[config.mk]
export PLATFORM = asap7
export DESIGN_NAME = u_adc_dly_cal_flat
export DESIGN_NICKNAME = d
export VERILOG_FILES = /design/src/rtl/u_adc_dly_cal_pkg.sv /design/src/rtl/u_adc_dly_cal_if.sv /design/src/rtl/u_adc_dly_cal_dly_eye_track.sv /design/src/rtl/u_adc_dly_cal.sv /design/src/flat_wrapper.sv
export SDC_FILE = /design/constraint.sdc
export NUM_CORES = 1
export LEC_CHECK = 0
export BUFFER_PORTS_ARGS = -buffer_cell BUFx2_ASAP7_75t_R
export CAP_MARGIN = 20
export CORE_UTILIZATION = 58
export CORNER = BC
export DETAILED_ROUTE_END_ITERATION = 6
export PLACE_DENSITY = 0.86
export SLEW_MARGIN = 0
export SYNTH_ARGS = -nofsm -noshare
export SYNTH_HDL_FRONTEND = slang
export SYNTH_SLANG_ARGS = --single-unit
[constraint.sdc]
# times in ps, capacitances in fF
create_clock -name i_delay_clk -period 390 [get_ports i_delay_clk]
set_clock_uncertainty 15 [all_clocks]
set_input_delay 78 -clock i_delay_clk [delete_from_list [all_inputs] [get_ports i_delay_clk]]
set_output_delay 78 -clock i_delay_clk [all_outputs]
set_load 2 [all_outputs]
[src/rtl/u_adc_dly_cal_pkg.sv]
// ---------------------------------------------------------------------------
// u_adc_dly_cal_pkg
// Shared constants for the LVDS ADC IDELAY calibration engine: lane count,
// tap width, phase lengths, fallback tap and the FSM state encoding.
// No ports.
// ---------------------------------------------------------------------------
package u_adc_dly_cal_pkg;

   localparam int unsigned CAL_NUM_LANES   = 7;
   localparam int unsigned CAL_TAP_W       = 5;
   localparam int unsigned CAL_SETTLE_CYC  = 16;
   localparam int unsigned CAL_SAMPLE_CYC  = 64;
   localparam int unsigned CAL_DEFAULT_TAP = 16;

   typedef enum logic [3:0] {
      ST_IDLE,
      ST_WAIT_RDY,
      ST_LOAD,
      ST_SETTLE,
      ST_SAMPLE,
      ST_EVAL,
      ST_CENTER,
      ST_APPLY,
      ST_SETTLE_F,
      ST_DONE
   } cal_state_t;

endpackage

[src/rtl/u_adc_dly_cal_if.sv]
// ---------------------------------------------------------------------------
// u_adc_dly_cal_if
// Per-lane IDELAY load bus between the calibration engine (master) and the
// delay elements (slave).
//   up_dld     : per-lane 1-cycle tap-load strobe          (master -> slave)
//   up_dwdata  : tap values, lane k in [k*TAP_W +: TAP_W]  (master -> slave)
//   up_drdata  : tap readback, same packing                (slave -> master)
// ---------------------------------------------------------------------------
interface u_adc_dly_cal_if #(
   parameter int unsigned NUM_LANES = 7,
   parameter int unsigned TAP_W     = 5
);

   logic [NUM_LANES-1:0]       up_dld;
   logic [TAP_W*NUM_LANES-1:0] up_dwdata;
   logic [TAP_W*NUM_LANES-1:0] up_drdata;

   modport master (
      output up_dld,
      output up_dwdata,
      input  up_drdata
   );

   modport slave (
      input  up_dld,
      input  up_dwdata,
      output up_drdata
   );

endinterface

[src/rtl/u_adc_dly_cal_dly_eye_track.sv]
// ---------------------------------------------------------------------------
// dly_eye_track
// Tracks the current run of passing taps and the widest run seen so far for
// one lane sweep.
//   clk, rst   : clock, asynchronous active-high reset
//   clr        : synchronous clear of all run/best state (start of a lane)
//   step       : one tap result is presented on pass/tap
//   pass       : the tap passed
//   last       : this is the final tap; close the run after updating it
//   tap        : tap being evaluated
//   best_start : first tap of the widest window
//   best_len   : width of the widest window (0 = no passing tap)
// ---------------------------------------------------------------------------
module dly_eye_track #(
   parameter int unsigned TAP_W = 5
) (
   input  logic             clk,
   input  logic             rst,
   input  logic             clr,
   input  logic             step,
   input  logic             pass,
   input  logic             last,
   input  logic [TAP_W-1:0] tap,
   output logic [TAP_W-1:0] best_start,
   output logic [TAP_W:0]   best_len
);

   logic [TAP_W-1:0] run_start;
   logic [TAP_W:0]   run_len;
   logic [TAP_W-1:0] run_start_n;
   logic [TAP_W:0]   run_len_n;
   logic             close_run;

   // Run state after this tap, before any close.
   always_comb begin
      run_start_n = run_start;
      run_len_n   = run_len;
      if (pass) begin
         run_len_n = run_len + (TAP_W+1)'(1);
         if (run_len == '0) begin
            run_start_n = tap;
         end
      end
   end

   assign close_run = !pass || last;

   always_ff @(posedge clk or posedge rst) begin
      if (rst) begin
         run_start  <= '0;
         run_len    <= '0;
         best_start <= '0;
         best_len   <= '0;
      end else if (clr) begin
         run_start  <= '0;
         run_len    <= '0;
         best_start <= '0;
         best_len   <= '0;
      end else if (step) begin
         if (close_run) begin
            // Strict compare: an equal-width later window never replaces the earlier one.
            if (run_len_n > best_len) begin
               best_start <= run_start_n;
               best_len   <= run_len_n;
            end
            run_len <= '0;
         end else begin
            run_start <= run_start_n;
            run_len   <= run_len_n;
         end
      end
   end

endmodule

[src/rtl/u_adc_dly_cal.sv]
// ---------------------------------------------------------------------------
// u_adc_dly_cal
// Automatic IDELAY calibration for the LVDS ADC capture lanes. Per lane it
// sweeps every tap, compares captured data with the training pattern, finds
// the widest passing window and loads its centre.
//   i_delay_clk    : clock (IDELAYCTRL reference)
//   i_clr          : asynchronous active-high reset
//   i_start        : 1-cycle start pulse, ignored while busy
//   i_delay_locked : IDELAYCTRL ready
//   i_pattern      : expected captured word, 2 bits per lane
//   i_lane_data    : captured word, 2 bits per lane
//   up             : IDELAY load bus (master side)
//   o_busy         : calibration in progress
//   o_done         : sticky completion flag, cleared by i_start
//   o_abort        : sticky lock-lost flag, cleared by i_start
//   o_err          : per lane, no passing tap or readback mismatch
//   o_tap          : final tap per lane, lane k in [k*TAP_W +: TAP_W]
// ---------------------------------------------------------------------------
module u_adc_dly_cal
   import u_adc_dly_cal_pkg::*;
#(
   parameter int unsigned NUM_LANES   = CAL_NUM_LANES,
   parameter int unsigned TAP_W       = CAL_TAP_W,
   parameter int unsigned SETTLE_CYC  = CAL_SETTLE_CYC,
   parameter int unsigned SAMPLE_CYC  = CAL_SAMPLE_CYC,
   parameter int unsigned DEFAULT_TAP = CAL_DEFAULT_TAP
) (
   input  logic                       i_delay_clk,
   input  logic                       i_clr,
   input  logic                       i_start,
   input  logic                       i_delay_locked,
   input  logic [2*NUM_LANES-1:0]     i_pattern,
   input  logic [2*NUM_LANES-1:0]     i_lane_data,
   u_adc_dly_cal_if.master            up,
   output logic                       o_busy,
   output logic                       o_done,
   output logic                       o_abort,
   output logic [NUM_LANES-1:0]       o_err,
   output logic [TAP_W*NUM_LANES-1:0] o_tap
);

   localparam int unsigned LANE_W  = (NUM_LANES > 1) ? $clog2(NUM_LANES) : 1;
   localparam int unsigned MAX_CYC = (SETTLE_CYC > SAMPLE_CYC) ? SETTLE_CYC : SAMPLE_CYC;
   localparam int unsigned CNT_W   = $clog2(MAX_CYC) + 1;

   cal_state_t                 state;
   logic [LANE_W-1:0]          lane;
   logic [TAP_W-1:0]           tap;
   logic [CNT_W-1:0]           cnt;
   logic                       fail;
   logic [NUM_LANES-1:0]       dld;
   logic [TAP_W*NUM_LANES-1:0] dwdata;

   logic [TAP_W-1:0] best_start;
   logic [TAP_W:0]   best_len;
   logic [TAP_W-1:0] rb_tap;
   logic [TAP_W-1:0] center_tap;
   logic             lane_ok;
   logic             settle_last;
   logic             sample_last;
   logic             lock_lost;
   logic             eye_clr;
   logic             eye_step;

   assign up.up_dld    = dld;
   assign up.up_dwdata = dwdata;

   assign rb_tap      = up.up_drdata[lane*TAP_W +: TAP_W];
   assign lane_ok     = (i_lane_data[lane*2 +: 2] == i_pattern[lane*2 +: 2]);
   assign settle_last = (cnt == CNT_W'(SETTLE_CYC - 1));
   assign sample_last = (cnt == CNT_W'(SAMPLE_CYC - 1));
   assign lock_lost   = (state != ST_IDLE) && (state != ST_WAIT_RDY) && !i_delay_locked;

   // Eye state is wiped at the start of every run and once the lane's centre is applied.
   assign eye_clr  = (state == ST_WAIT_RDY) || (state == ST_APPLY);
   assign eye_step = (state == ST_EVAL);

   // best_start + floor(best_len/2); a window always ends by the top tap, so no overflow.
   assign center_tap = (best_len == '0) ? TAP_W'(DEFAULT_TAP)
                                        : best_start + best_len[TAP_W:1];

   dly_eye_track #(
      .TAP_W (TAP_W)
   ) u_eye (
      .clk        (i_delay_clk),
      .rst        (i_clr),
      .clr        (eye_clr),
      .step       (eye_step),
      .pass       (!fail),
      .last       (tap == '1),
      .tap        (tap),
      .best_start (best_start),
      .best_len   (best_len)
   );

   // Load strobes are issued on the edge entering LOAD/APPLY, so o_up_dld is
   // high exactly while the FSM sits in that one-cycle state.
   always_ff @(posedge i_delay_clk or posedge i_clr) begin
      if (i_clr) begin
         state   <= ST_IDLE;
         lane    <= '0;
         tap     <= '0;
         cnt     <= '0;
         fail    <= 1'b0;
         dld     <= '0;
         dwdata  <= '0;
         o_busy  <= 1'b0;
         o_done  <= 1'b0;
         o_abort <= 1'b0;
         o_err   <= '0;
         o_tap   <= '0;
      end else begin
         dld <= '0;
         if (lock_lost) begin
            o_abort <= 1'b1;
            o_busy  <= 1'b0;
            state   <= ST_IDLE;
         end else begin
            case (state)
               ST_IDLE: begin
                  if (i_start) begin
                     o_done  <= 1'b0;
                     o_abort <= 1'b0;
                     o_err   <= '0;
                     lane    <= '0;
                     tap     <= '0;
                     o_busy  <= 1'b1;
                     state   <= ST_WAIT_RDY;
                  end
               end
               ST_WAIT_RDY: begin
                  if (i_delay_locked) begin
                     dld[lane]                       <= 1'b1;
                     dwdata[lane*TAP_W +: TAP_W]     <= tap;
                     state                           <= ST_LOAD;
                  end
               end
               ST_LOAD: begin
                  cnt   <= '0;
                  state <= ST_SETTLE;
               end
               ST_SETTLE: begin
                  cnt <= cnt + CNT_W'(1);
                  if (settle_last) begin
                     if (rb_tap != tap) begin
                        o_err[lane] <= 1'b1;
                     end
                     cnt   <= '0;
                     fail  <= 1'b0;
                     state <= ST_SAMPLE;
                  end
               end
               ST_SAMPLE: begin
                  cnt <= cnt + CNT_W'(1);
                  if (!lane_ok) begin
                     fail <= 1'b1;
                  end
                  if (sample_last) begin
                     state <= ST_EVAL;
                  end
               end
               ST_EVAL: begin
                  if (tap == '1) begin
                     state <= ST_CENTER;
                  end else begin
                     tap                         <= tap + TAP_W'(1);
                     dld[lane]                   <= 1'b1;
                     dwdata[lane*TAP_W +: TAP_W] <= tap + TAP_W'(1);
                     state                       <= ST_LOAD;
                  end
               end
               ST_CENTER: begin
                  if (best_len == '0) begin
                     o_err[lane] <= 1'b1;
                  end
                  tap                         <= center_tap;
                  dld[lane]                   <= 1'b1;
                  dwdata[lane*TAP_W +: TAP_W] <= center_tap;
                  o_tap[lane*TAP_W +: TAP_W]  <= center_tap;
                  state                       <= ST_APPLY;
               end
               ST_APPLY: begin
                  cnt   <= '0;
                  state <= ST_SETTLE_F;
               end
               ST_SETTLE_F: begin
                  cnt <= cnt + CNT_W'(1);
                  if (settle_last) begin
                     if (rb_tap != tap) begin
                        o_err[lane] <= 1'b1;
                     end
                     cnt <= '0;
                     if (lane == LANE_W'(NUM_LANES - 1)) begin
                        state <= ST_DONE;
                     end else begin
                        lane                              <= lane + LANE_W'(1);
                        tap                               <= '0;
                        dld[lane + LANE_W'(1)]            <= 1'b1;
                        dwdata[(lane + LANE_W'(1))*TAP_W +: TAP_W] <= '0;
                        state                             <= ST_LOAD;
                     end
                  end
               end
               ST_DONE: begin
                  o_busy <= 1'b0;
                  o_done <= 1'b1;
                  state  <= ST_IDLE;
               end
               default: state <= ST_IDLE;
            endcase
         end
      end
   end

endmodule

[src/flat_wrapper.sv]
// flat-port wrapper written by rule: the top's interface ports become plain ports
module u_adc_dly_cal_flat import u_adc_dly_cal_pkg::*;
#(
   parameter int unsigned NUM_LANES   = CAL_NUM_LANES,
   parameter int unsigned TAP_W       = CAL_TAP_W,
   parameter int unsigned SETTLE_CYC  = CAL_SETTLE_CYC,
   parameter int unsigned SAMPLE_CYC  = CAL_SAMPLE_CYC,
   parameter int unsigned DEFAULT_TAP = CAL_DEFAULT_TAP
)
  (i_delay_clk, i_clr, i_start, i_delay_locked, i_pattern, i_lane_data, o_busy, o_done, o_abort, o_err, o_tap, up_up_dld, up_up_dwdata, up_up_drdata);
  u_adc_dly_cal_if #(.NUM_LANES(NUM_LANES), .TAP_W(TAP_W)) up_i ();
  input  logic i_delay_clk;
  input  logic i_clr;
  input  logic i_start;
  input  logic i_delay_locked;
  input  logic [2*NUM_LANES-1:0] i_pattern;
  input  logic [2*NUM_LANES-1:0] i_lane_data;
  output logic o_busy;
  output logic o_done;
  output logic o_abort;
  output logic [NUM_LANES-1:0] o_err;
  output logic [TAP_W*NUM_LANES-1:0] o_tap;
  output wire logic [$bits(up_i.up_dld)-1:0] up_up_dld;
  output wire logic [$bits(up_i.up_dwdata)-1:0] up_up_dwdata;
  input wire logic [$bits(up_i.up_drdata)-1:0] up_up_drdata;
  assign up_up_dld = up_i.up_dld;
  assign up_up_dwdata = up_i.up_dwdata;
  assign up_i.up_drdata = up_up_drdata;
  u_adc_dly_cal #(.NUM_LANES(NUM_LANES), .TAP_W(TAP_W), .SETTLE_CYC(SETTLE_CYC), .SAMPLE_CYC(SAMPLE_CYC), .DEFAULT_TAP(DEFAULT_TAP)) u_core (.i_delay_clk(i_delay_clk), .i_clr(i_clr), .i_start(i_start), .i_delay_locked(i_delay_locked), .i_pattern(i_pattern), .i_lane_data(i_lane_data), .up(up_i), .o_busy(o_busy), .o_done(o_done), .o_abort(o_abort), .o_err(o_err), .o_tap(o_tap));
endmodule
### Word level (Yosys, flattened, before mapping)

Index checks and enable logic that the tools add are counted.

* bits in registers: 129
* bits in latches: 0
* RAM bits: 0
* ROM bits: 0
* output and inout bits: 87
* logic and storage cells: 186
* memories kept: 0

* add/subtract/negate cells: 8
* multiply operators: 2
* divide/modulo/power cells: 0
* $lt $le $gt $ge: 5
* equality and inequality tests: 32
* shifts and indexed selects: 9
* multiplexer cells: 73
* bitwise logic cells: 2
* reductions and logical operators: 39

Operator list (number)
* $bwmux 35: 5
* $mux 35: 4
* $pmux 35 s4: 1
* $shiftx 5x34->35: 3
* $mux 5: 14
* $mux 7: 10
* $shift 5x34->35 const A: 2
* $mux 6: 8
* $pmux 7 s3: 2
* $pmux 4 s9: 1
* $shiftx 35x7->5: 1
* $shiftx 5x34->35 const A: 1
* $neg 32->34: 1
* $neg 6->34: 1
* $mul 32x3->32 const B: 1
* $mux 4: 7
* $pmux 7 s4: 1
* $shiftx 14x5->2: 2
* $pmux 5 s4: 1
* $reduce_and 6->1: 3
* $eq 4x3->1 const B: 4
* $reduce_bool 2->1: 8
* $logic_not 6->1: 2
* $mux 3: 4
* 41 further kinds: 83

### Depth between registers and ports, before layout

Gate-level depths: netlist of run 1.

* word-level depth: 9
* gate-level depth with buffers: 12
* mapped depth without buffers: 11

### Modules after synthesis

A second synthesis of run 1 with hierarchy kept.

* cells, all modules: 920
* area, all modules: 121.043 µm²

Modules (own cells, without submodules)
* u_adc_dly_cal: instances 1, cells an instance 760, area each 99.786 µm², sequential area each 40.562 µm²
* dly_eye_track: instances 1, cells an instance 160, area each 21.258 µm², sequential area each 8.340 µm²

### Worst setup path before layout of run 1

No wires, ideal clock.

* path kind: register -> register
* start: register u_core.u_eye.best_len[2]
* end: register u_core.dwdata[4] (netlist: u_core.up.up_dwdata[4])
* setup time: 15.3 ps
* arrival time: 270.9 ps
* data required time: 359.7 ps
* slack: 88.8 ps
* stages on the path, launching flop included: 13
* path buffers: 1
* clock period less this slack: 301.2 ps
* cells stage by stage: DFFASRHQNx1 -> INVx1 -> FAx1 -> INVx1 -> FAx1 -> FAx1 -> XNOR2x2 -> XNOR2x2 -> NOR2x1 -> BUFx2 -> AO21x1 -> OA22x2 -> OAI22x1

* longest elaborated chain between the ends: 5
* elaborated cells on any way between the ends: 6
* classes of those cells: add/sub (1); shift (1); mux (3); reduce/logical (1)

RTL lines
* start, declared: RTL line u_adc_dly_cal_dly_eye_track.sv:25 `output logic [TAP_W:0] best_len`
* start signal, assigned: RTL line u_adc_dly_cal_dly_eye_track.sv:64 `best_len <= run_len_n;`
* $add 5x5->5 or $logic_not 6->1 (tied branches): RTL line u_adc_dly_cal.sv:80, u_adc_dly_cal.sv:79
* $mux 5 *: RTL line u_adc_dly_cal.sv:79 `assign center_tap = (best_len == '0) ? TAP_W'(DEFAULT_TAP)`
* $shiftx 5x34->35 *: RTL line u_adc_dly_cal.sv:178 `dwdata[lane*TAP_W +: TAP_W] <= center_tap;`
* $bwmux 35 *: RTL line u_adc_dly_cal.sv:178
* $pmux 35 s4 *: RTL line u_adc_dly_cal.sv:119 `case (state)`
* end signal, assigned by index: RTL line u_adc_dly_cal.sv:134 `dwdata[lane*TAP_W +: TAP_W] <= tap;`
* end signal, assigned by index: RTL line u_adc_dly_cal.sv:168 `dwdata[lane*TAP_W +: TAP_W] <= tap + TAP_W'(1);`
* end signal, assigned by index: RTL line u_adc_dly_cal.sv:178
* end, declared: RTL line u_adc_dly_cal.sv:52 `logic [TAP_W*NUM_LANES-1:0] dwdata;`

Mark *: on every way between the ends. The rest lies on a longest branch, timed or not.
A chain may end at the register's enable or synchronous reset.

### Final worst setup path of run 1

* start: register u_core.u_eye.best_len[2]
* end: register u_core.dwdata[19] (netlist: u_core.up.up_dwdata[19])

Same word-level chain as after synthesis.

==> flow_metrics.env, run 1 <==
export IMPL_status="complete, no violations"
export IMPL_hold_class="in -> async"
export IMPL_clk_path_buf_depth=2
export IMPL_cp_arrival_ps=358
export IMPL_finalSetupViolations=0
export IMPL_critPathTopFamily="compound AO/OA/AOI/OAI gates"
export IMPL_reg2regPathDepth=11
export IMPL_io_pins=154
export IMPL_numCtsBuffers=17
export IMPL_insertion_delay_ps=66
export IMPL_dp_slack_ps=68.4
export IMPL_final_setup_worst_slack_ps=64.1
export IMPL_power_density_mw_per_mm2=16800
export IMPL_die_area_um2=268
export IMPL_vias=9450
export IMPL_syn2layout_area_growth_pct=17.8
export IMPL_relSlewSlack=0.370
export IMPL_final_hold_violation_count=0
export IMPL_via_per_inst=7.49
export IMPL_clock_fmax_ghz=3.07
export IMPL_cp_max_fo=12
export IMPL_cts_setup_buffers=0
export IMPL_core_area_um2=201
export IMPL_cts_resized=0
export IMPL_clkTransAtPathRegs_ps=12
export IMPL_p_leak_nw=79.2
export IMPL_place_congestion=0.576
export IMPL_dp_hpwl_mm=2.02
export IMPL_crit_slowest_cell="DFFASRHQNx1"
export IMPL_worstMarginPinSlew_ps=202
export IMPL_track_usage=0.122
export IMPL_avgSynthCellArea_um2=0.135
export IMPL_fill_cells=1017
export IMPL_tns_ps=0
export IMPL_wl_per_cell_um=2.12
export IMPL_slew_violations=0
export IMPL_cts_hold_buf=0
export IMPL_post_dp_cell_area_um2=136
export IMPL_r2r_start="u_core.u_eye.best_len[2]"
export IMPL_r2r_end="u_core.up.up_dwdata[19]"
export IMPL_cts_tree="built"
export IMPL_dp_cells=1229
export IMPL_critPathKind="reg -> reg"
export IMPL_grt_pass1_vias=8443
export IMPL_routed_wl_mm=2.68
export IMPL_synthFlopType="DFFASRHQNx1"
export IMPL_syn_area_um2=120
export IMPL_drtIter0Drc=257
export IMPL_power_mw=2.36
export IMPL_cts_sinks=129
export IMPL_postSynth_asyncResetShare=1.00
export IMPL_post_route_period_util=0.836
export IMPL_yosysSeqAreaShare=0.409
export IMPL_grt_pass1_wl_mm=4.26
export IMPL_portBuffers=153
export IMPL_antenna_left=0
export IMPL_cts_root_buf="BUFx4"
export IMPL_route_detailed_drc=0
export IMPL_end_kind="register"
export IMPL_start_kind="register"
export IMPL_grt_overflow_total=0
export IMPL_instances_no_fill=1261
export IMPL_die_y_um=16.4
export IMPL_max_cap_violations=0
export IMPL_fin_area_um2=141
export IMPL_antenna_cells=0
export IMPL_ir_drop_v=0.00508
export IMPL_crit_buf_inv=2
export IMPL_r2r_setup_slack_ps=64
export IMPL_synth_warnings=1
export IMPL_dr_pass1_iters=4
export IMPL_grt_setup_unrepaired="no"
export IMPL_postSynthCellCount=887
export IMPL_synthDistinctLibCells=41
export IMPL_cp_common_cell="FAx1"
export IMPL_whs_ps=18.5
export IMPL_utilization=0.701
export IMPL_cts_max_level=4
export IMPL_cp_slowest_stage_delay_ps=57
export IMPL_crit_required_ps=422
export IMPL_core_rowCount=52
export IMPL_grt_max_degree=69
export IMPL_period_minus_slack_ps=326
export IMPL_yosys_register_bits=129
export IMPL_die_w_um=16.4
export IMPL_drive_above_1_share=0.313
export IMPL_fin_nets=1214
export IMPL_path_cells="INVx1 > FAx1 > INVx1 > FAx1 > FAx1 > XNOR2x2 > XNOR2x2 > NOR2x1 > AO21x1 > OAI22x1 > AO21x1"
export IMPL_initial_core_util=0.595
-- placed cells by master (no fill, tap or decap), types with 5 or more instances in the layout --
master	Yosys	final
AND2x2	44	44
AND3x1	44	44
AND4x1	5	5
AO21x1	82	82
AO221x1	9	9
AO22x1	11	11
AO32x1	13	13
AOI21x1	21	21
AOI22x1	11	11
BUFx10	0	16
BUFx2	38	153
BUFx3	6	11
DFFASRHQNx1	129	129
INVx1	134	133
INVx5	0	6
NAND2x1	50	50
NOR2x1	44	44
OA211x2	32	32
OA21x2	47	47
OAI21x1	31	31
OAI22x1	35	35
OR2x2	14	14
OR3x1	20	20
OR4x1	12	12
OR5x1	9	9
TIEHIx1	1	129
XNOR2x2	11	11
XOR2x2	6	6
-- worst register-to-register path: cells and delay by family, from the launching register on --
family / cells / stage delay [ps]
AO/OA/AOI/OAI: 3 / 64
XOR/XNOR: 2 / 50
adder cells (fa/ha/maj): 3 / 57
buffers and inverters: 2 / 34
flip-flops: 1 / 57
AND/OR/NAND/NOR: 1 / 34
-- cell usage after synthesis (3+ instances only) --
cell type / number / area (um2)
OA21x2: 47 / 4.80
AO22x1: 11 / 1.44
AND4x1: 5 / 0.510
OA211x2: 32 / 3.73
FAx1: 3 / 0.612
OR2x2: 14 / 1.22
OR3x1: 20 / 1.75
OR5x1: 9 / 1.05
AO32x1: 13 / 1.52
OA22x2: 3 / 0.437
AOI22x1: 11 / 1.60
NOR2x1: 44 / 3.85
NAND2x1: 50 / 4.37
AND2x2: 44 / 3.85
AO221x1: 9 / 1.31
OAI22x1: 35 / 5.10
OAI21x1: 31 / 3.62
INVx1: 134 / 5.86
BUFx6f: 10 / 1.46
OR4x1: 12 / 1.22
AOI21x1: 21 / 2.45
XNOR2x2: 11 / 1.76
BUFx3: 6 / 0.525
AND3x1: 44 / 3.85
BUFx2: 38 / 2.77
DFFASRHQNx1: 129 / 48.9
AO21x1: 82 / 7.17
XOR2x2: 6 / 0.962
-- final cells by class --
type	instances	area [um2]	area share
sequential	129	48.9	0.347
tap	104	3.03	0.0215
timing repair buffer	166	12.4	0.0881
inverter	135	5.95	0.0422
clock buffer	19	3.72	0.0264
clock inverter	13	1.46	0.0104
multi-input combinational	566	59.7	0.424
tie	129	5.64	0.0401
-- worst max-delay path by stage --
stage	from	to	depth (start not counted)
after floorplan	i_clr	u_core.cnt[0]	1
after global placement	u_core.u_eye.best_len[2]	u_core.up.up_dwdata[9]	11
after detailed placement	u_core.u_eye.best_len[2]	u_core.up.up_dwdata[9]	11
after CTS	u_core.u_eye.best_len[2]	u_core.up.up_dwdata[9]	11
after global routing	u_core.u_eye.best_len[2]	u_core.up.up_dwdata[19]	11
final	u_core.u_eye.best_len[2]	u_core.up.up_dwdata[19]	11
-- where the power goes --
group | internal, mW | total [mW] | leakage, nW | switching (mW)
sequential | 0.584 | 0.730 | 14.7 | 0.146
clock | 0.289 | 0.524 | 4.48 | 0.235
combinational | 0.506 | 1.11 | 60.0 | 0.602
-- logic make-up after synthesis --
family                     share of synthesized area
AOI/OAI and AO/OA                              0.285
and+or+nand+nor                                0.187
buffers and inverters                         0.0911
DFF                                            0.409
xor gates and xnor gates                      0.0228
adders and majority gates                    0.00512
other                                       0.000366
-- per-layer routing --
metal / routed length, um / track usage / share of wire
M2: 890 / 0.288 / 0.33
M3: 1320 / 0.245 / 0.49
M4: 396 / 0.0399 / 0.15
M5: 70 / 0.0247 / 0.026
M6: 0 / 0 / 0
M7: 0 / 0 / 0
-- registers in the layout, summed over array words and instances, names as in the netlist --
name                     cells
u_core.o_done                1
u_core.state                 4
u_core.o_err                 7
u_core.o_busy                1
u_core.lane                  3
u_core.u_eye.best_start      5
u_core.o_tap                35
u_core.cnt                   7
u_core.up.up_dwdata         35
u_core.u_eye.run_len         6
u_core.fail                  1
u_core.u_eye.best_len        6
u_core.up.up_dld             7
u_core.u_eye.run_start       5
u_core.tap                   5
u_core.o_abort               1
(Power assumes the default switching activity.)
==> inputs of run 2 (changes only) <==
==> constraint.sdc (replaced) <==
# times in ps, capacitances in fF
create_clock -name i_delay_clk -period 330 [get_ports i_delay_clk]
set_clock_uncertainty 15 [all_clocks]
set_input_delay 66 -clock i_delay_clk [delete_from_list [all_inputs] [get_ports i_delay_clk]]
set_output_delay 66 -clock i_delay_clk [all_outputs]
set_load 2 [all_outputs]
==> run 2 against run 1 <==
  * Clock power grew 18%
  * Routed wire length grew 0.30%
  * Flip-flop and latch count is the same
  * Total power grew 19%
==> flow_metrics.env, run 2 (synthesis gave the netlist of run 1 again) <==
export IMPL_status="complete, no violations"
export IMPL_wl_m3_mm=1.30
export IMPL_cts_sinks=129
export IMPL_drive_above_1_share=0.321
export IMPL_grt_max_degree=65
export IMPL_worstMarginPinSlew_ps=140
export IMPL_place_congestion=0.571
export IMPL_path_cells="NOR2x1 > FAx1 > INVx1 > FAx1 > FAx1 > INVx1 > OR3x1 > OA211x2 > OR2x2 > OAI22x1"
export IMPL_use_m2=0.294
export IMPL_routed_wl_mm=2.69
export IMPL_p_leak_nw=80.6
export IMPL_antenna_left=0
export IMPL_via_per_inst=7.42
export IMPL_cp_arrival_ps=330
export IMPL_post_route_period_util=0.903
export IMPL_r2r_setup_slack_ps=32
export IMPL_ir_drop_v=0.00600
export IMPL_core_area_um2=201
export IMPL_grt_setup_unrepaired="no"
export IMPL_crit_slowest_cell="DFFASRHQNx1"
export IMPL_route_detailed_drc=0
export IMPL_grt_pass1_wl_mm=4.28
export IMPL_syn2layout_area_growth_pct=18.9
export IMPL_r2r_start="u_core.u_eye.best_start[0]"
export IMPL_cp_max_fo=4
export IMPL_die_area_um2=268
export IMPL_cts_hold_buf=0
export IMPL_critPathKind="reg -> reg"
export IMPL_hold_class="in -> async"
export IMPL_cts_setup_buffers=0
export IMPL_power_internal_mw=1.64
export IMPL_clock_fmax_ghz=3.35
export IMPL_portBuffers=153
export IMPL_use_m3=0.243
export IMPL_max_cap_violations=0
export IMPL_cts_max_level=4
export IMPL_clkTransAtPathRegs_ps=13
export IMPL_dp_cells=1242
export IMPL_period_minus_slack_ps=298
export IMPL_cts_resized=0
export IMPL_drtIter0Drc=212
export IMPL_slew_violations=0
export IMPL_die_y_um=16.4
export IMPL_relSlewSlack=0.562
export IMPL_cp_slowest_stage_delay_ps=50
export IMPL_antenna_cells=0
export IMPL_final_common_cell="BUFx2"
export IMPL_gr_usage_m4=0.0464
export IMPL_insertion_delay_ps=63
export IMPL_clockPowerShare=0.219
export IMPL_final_setup_worst_slack_ps=31.9
export IMPL_critPathTopFamily="adder cells"
export IMPL_wl_per_cell_um=2.11
export IMPL_io_pins=154
export IMPL_dr_pass1_iters=4
export IMPL_numCtsBuffers=17
export IMPL_track_usage=0.124
export IMPL_power_density_mw_per_mm2=19800
export IMPL_start_kind="register"
export IMPL_p_sw_frac=0.415
export IMPL_final_hold_violation_count=0
export IMPL_final_cell_mix="BUFx2, INVx1, DFFASRHQNx1, TIEHIx1, AO21x1"
export IMPL_dp_slack_ps=41.3
export IMPL_grt_overflow_total=0
export IMPL_power_mw=2.81
export IMPL_instances_no_fill=1275
export IMPL_p_switching_mw=1.17
export IMPL_clk_path_buf_depth=2
export IMPL_finalSetupViolations=0
export IMPL_cts_tree="built"
export IMPL_crit_buf_inv=2
export IMPL_cts_root_buf="BUFx4"
export IMPL_r2r_end="u_core.up.up_dwdata[3]"
export IMPL_reg2regPathDepth=10
export IMPL_fin_nets=1228
export IMPL_cp_common_cell="FAx1"
export IMPL_end_kind="register"
export IMPL_dp_hpwl_mm=2.05
export IMPL_core_rowCount=52
export IMPL_grt_pass1_vias=8423
export IMPL_grt_busiest_layer="M2"
export IMPL_seq_power_share=0.297
export IMPL_tns_ps=0
export IMPL_die_w_um=16.4
export IMPL_wl_m4_um=402
export IMPL_crit_required_ps=362
export IMPL_vias=9457
export IMPL_combPwrFrac=0.483
export IMPL_wl_m2_um=908
export IMPL_initial_core_util=0.595
==> run 2: per-stage QoR <==
stage	cell area [um2]	util	hold slack [ps]
2_1_floorplan	125	-	21.9
3_3_place_gp	137	0.680	23.1
3_5_place_dp	137	0.680	23.4
4_1_cts	142	0.707	1.99
5_1_grt	142	0.708	9.92
6_report	142	0.708	11.7
==> run 2: worst reg2reg max path, stage by stage (launching register included) <==
cell and delay (ps):
DFFASRHQNx1 50, NOR2x1 14, FAx1 18, INVx1 13, FAx1 22, FAx1 34
INVx1 15, OR3x1 26, OA211x2 34, OR2x2 27, OAI22x1 13
==> run 2: worst max-delay path by stage <==
stage | start | end | slack [ps] | cells after the start
2_1_floorplan | i_clr | u_core.cnt[0] | 9 | 1
3_3_place_gp | u_core.u_eye.best_start[0] | u_core.up.up_dwdata[3] | 45 | 10
3_5_place_dp | u_core.u_eye.best_start[0] | u_core.up.up_dwdata[28] | 41 | 10
4_1_cts | u_core.u_eye.best_start[0] | u_core.up.up_dwdata[3] | 35 | 10
5_1_grt | u_core.u_eye.best_start[0] | u_core.up.up_dwdata[3] | 22 | 10
6_report | u_core.u_eye.best_start[0] | u_core.up.up_dwdata[3] | 32 | 10
==> run 2: final cells by class <==
type	count	area, um2
Multi-Input combinational cell	566	59.7
Fill cell	1021	58.7
Sequential cell	129	48.9
Timing Repair Buffer	180	13.6
Inverter	135	5.95
Tie cell	129	5.64
Clock buffer	19	3.72
Tap cell	104	3.03
Clock inverter	13	1.66
==> run 2: power groups by stage <==
stage                     sequential, mW  clock, mW  combinational (mW)
after floorplan                    0.814          0                1.16
after global placement             0.843          0                1.33
after detailed placement           0.843          0                1.35
after CTS                          0.833      0.619                1.35
after global routing               0.844      0.640                1.41
final                              0.836      0.617                1.36
==> run 2: routing by layer <==
metal	vias to the layer above	share of wire
M7	-	0
M6	0	0
M5	0	0.028
M4	96	0.15
M3	811	0.48
M2	5091	0.34
M1	3459	-
==> inputs of run 3 (changes only) <==
--- a/config.mk
+++ b/config.mk
@@ -14,4 +14,6 @@
 export SLEW_MARGIN = 0
 export SYNTH_ARGS = -nofsm -noshare
 export SYNTH_HDL_FRONTEND = slang
+export SYNTH_HIERARCHICAL = 1
+export SYNTH_MINIMUM_KEEP_SIZE = 0
 export SYNTH_SLANG_ARGS = --single-unit
==> run 3 against run 2 <==
  * Maximum frequency fell by 2.2%
  * Count of clock-buffer cells in the layout rose by 2
  * Non-clock buffer count fell by 3
  * Global-route usage fell by 0.25 points
  * Design area rose by 0.51%
  * Sequential share of layout area fell by 0.18 points
  * Combinational power rose by 22%
  * Final cell count rose by 1.6%
  * Sequential power rose by 2.9%
  * Register-to-register slack got worse by 7 ps
  * Largest power group unchanged
  * Synthesized area rose by 1.3%
==> flow_metrics.env, run 3 <==
export IMPL_status="complete, no violations"
export IMPL_postSynthCellCount=920
export IMPL_synth_comb_area_leader="compound AO/OA/AOI/OAI gates"
export IMPL_track_usage=0.121
export IMPL_numCtsBuffers=17
export IMPL_route_detailed_drc=0
export IMPL_slew_violations=0
export IMPL_clock_fmax_ghz=3.28
export IMPL_grt_max_degree=44
export IMPL_synth_top_area_frac=0.404
export IMPL_clkTransAtPathRegs_ps=11
export IMPL_crit_required_ps=360
export IMPL_cp_arrival_ps=334
export IMPL_vias=9496
export IMPL_cts_max_level=4
export IMPL_tns_ps=0
export IMPL_synthDistinctLibCells=45
export IMPL_synth_simple_area_share=0.185
export IMPL_cts_tree="built"
export IMPL_postSynth_asyncResetShare=1.00
export IMPL_r2r_start="u_core/u_eye/best_len[1]"
export IMPL_worstMarginPinSlew_ps=134
export IMPL_place_congestion=0.635
export IMPL_yosysMostFrequentCell="INVx1"
export IMPL_io_pins=154
export IMPL_fin_nets=1248
export IMPL_synthAdderAreaFrac=0.00554
export IMPL_critPathTopFamily="flip-flops"
export IMPL_portBuffers=153
export IMPL_power_density_mw_per_mm2=22100
export IMPL_antenna_left=0
export IMPL_path_cells="INVx1 > NAND2x1 > FAx1 > INVx1 > FAx1 > XNOR2x2 > XNOR2x2 > INVx1 > OR2x2 > NAND2x1 > AOI21x1 > OA21x2 > OAI22x1"
export IMPL_grt_pass1_vias=8519
export IMPL_post_route_period_util=0.923
export IMPL_dp_hpwl_mm=2.05
export IMPL_final_cell_mix="BUFx2, INVx1, DFFASRHQNx1, TIEHIx1, AO21x1"
export IMPL_synth_area_leaders="DFFASRHQNx1, AO21x1, INVx1, AND3x1, OA21x2"
export IMPL_yosysSeqAreaShare=0.404
export IMPL_cts_hold_buf=0
export IMPL_grt_setup_unrepaired="no"
export IMPL_crit_buf_inv=3
export IMPL_start_kind="register"
export IMPL_cts_resized=0
export IMPL_yosys_top_cells_count="INVx1, DFFASRHQNx1, AO21x1"
export IMPL_avgSynthCellArea_um2=0.132
export IMPL_cp_slowest_stage_delay_ps=52
export IMPL_die_y_um=16.4
export IMPL_synth_warnings=34
export IMPL_cts_root_buf="BUFx4"
export IMPL_cts_sinks=129
export IMPL_grt_overflow_total=0
export IMPL_insertion_delay_ps=63
export IMPL_ir_drop_v=0.00665
export IMPL_final_common_cell="BUFx2"
export IMPL_clk_path_buf_depth=2
export IMPL_cp_common_cell="INVx1"
export IMPL_crit_slowest_cell="DFFASRHQNx1"
export IMPL_whs_ps=7.82
export IMPL_utilization=0.693
export IMPL_end_kind="register"
export IMPL_drive_above_1_share=0.324
export IMPL_critPathKind="reg -> reg"
export IMPL_synth_compound_area_frac=0.279
export IMPL_via_per_inst=7.33
export IMPL_core_rowCount=53
export IMPL_max_cap_violations=0
export IMPL_r2r_setup_slack_ps=25
export IMPL_drtIter0Drc=249
export IMPL_final_hold_violation_count=0
export IMPL_finalSetupViolations=0
export IMPL_yosys_register_bits=129
export IMPL_grt_pass1_wl_mm=4.22
export IMPL_wl_per_cell_um=2.07
export IMPL_initial_core_util=0.587
export IMPL_p_leak_nw=76.5
export IMPL_routed_wl_mm=2.68
export IMPL_die_w_um=16.4
export IMPL_synth_top_area_cell="DFFASRHQNx1"
export IMPL_worstSetupStartpoint="u_core/u_eye/best_len[1]"
export IMPL_relSlewSlack=0.582
export IMPL_antenna_cells=0
export IMPL_synthFlopType="DFFASRHQNx1"
export IMPL_period_minus_slack_ps=305
export IMPL_syn2layout_area_growth_pct=18.1
export IMPL_dr_pass1_iters=4
export IMPL_syn_area_um2=121
export IMPL_synth_xor_area_share=0.0266
export IMPL_hold_class="in -> async"
export IMPL_cp_max_fo=5
export IMPL_core_area_um2=206
export IMPL_die_area_um2=270
export IMPL_cts_setup_buffers=0
==> run 3: final timing paths <==
path                                           endpoint  depth (start not counted)
worst max-delay path             u_core/up.up_dwdata[3]                         13
worst max register to register   u_core/up.up_dwdata[3]                         13
max in group asynchronous       u_core/up.up_dwdata[18]                          3
worst min-delay path                      u_core/o_done                          2
worst min register to register           u_core/o_abort                          1
min in group i_delay_clk                  u_core/o_done                          3
==> run 3: power breakdown <==
part | switching, mW | internal, mW
logic | 0.908 | 0.749
clock network | 0.259 | 0.378
registers | 0.157 | 0.703
==> run 3: cells by family (layout without fill, tap and decap cells) <==
group | Yosys count | count (layout)
AOI/OAI and AO/OA | 304 | 304
xor gates and xnor gates | 20 | 20
adders and majority gates | 4 | 4
buffers and inverters | 213 | 356
DFF | 129 | 129
other | 2 | 129
and+or+nand+nor | 248 | 248
==> run 3: cell type report <==
| cell class | instances | area (um2) |
|---|---|---|
| Inverter | 149 | 6.56 |
| Multi-Input combinational cell | 576 | 60.0 |
| Clock buffer | 21 | 4.24 |
| Clock inverter | 9 | 1.05 |
| Fill cell | 1041 | 63.4 |
| Timing Repair Buffer | 177 | 13.4 |
| Sequential cell | 129 | 48.9 |
| Tap cell | 106 | 3.09 |
| Tie cell | 129 | 5.64 |
==> run 3: worst register-to-register path, stage by stage, from the launching register on <==
cell,delay (ps)
DFFASRHQNx1,52
INVx1,21
NAND2x1,11
FAx1,22
INVx1,14
FAx1,20
XNOR2x2,28
XNOR2x2,21
INVx1,6
OR2x2,21
NAND2x1,17
AOI21x1,10
OA21x2,20
OAI22x1,10
==> run 3: metal layers <==
| layer | share of wire | up-vias | track usage | wire, um |
|---|---|---|---|---|
| M1 | - | 3502 | - | - |
| M2 | 0.32 | 5006 | 0.283 | 852 |
| M3 | 0.49 | 883 | 0.243 | 1320 |
| M4 | 0.15 | 105 | 0.0344 | 412 |
| M5 | 0.036 | 0 | 0.0351 | 97 |
| M6 | 0 | 0 | 0 | 0 |
| M7 | 0 | - | 0 | 0 |
==> run 3: through the flow <==
stage	setup WS, ps	instances	power (mW)	area [um2]
floorplan	22.4	1047	2.28	127
global placement	36.6	1266	2.49	138
detailed placement	32.2	1266	2.51	138
CTS	27.4	1296	3.15	143
global route	14.2	1296	3.25	143
finish	25.3	1296	3.15	143
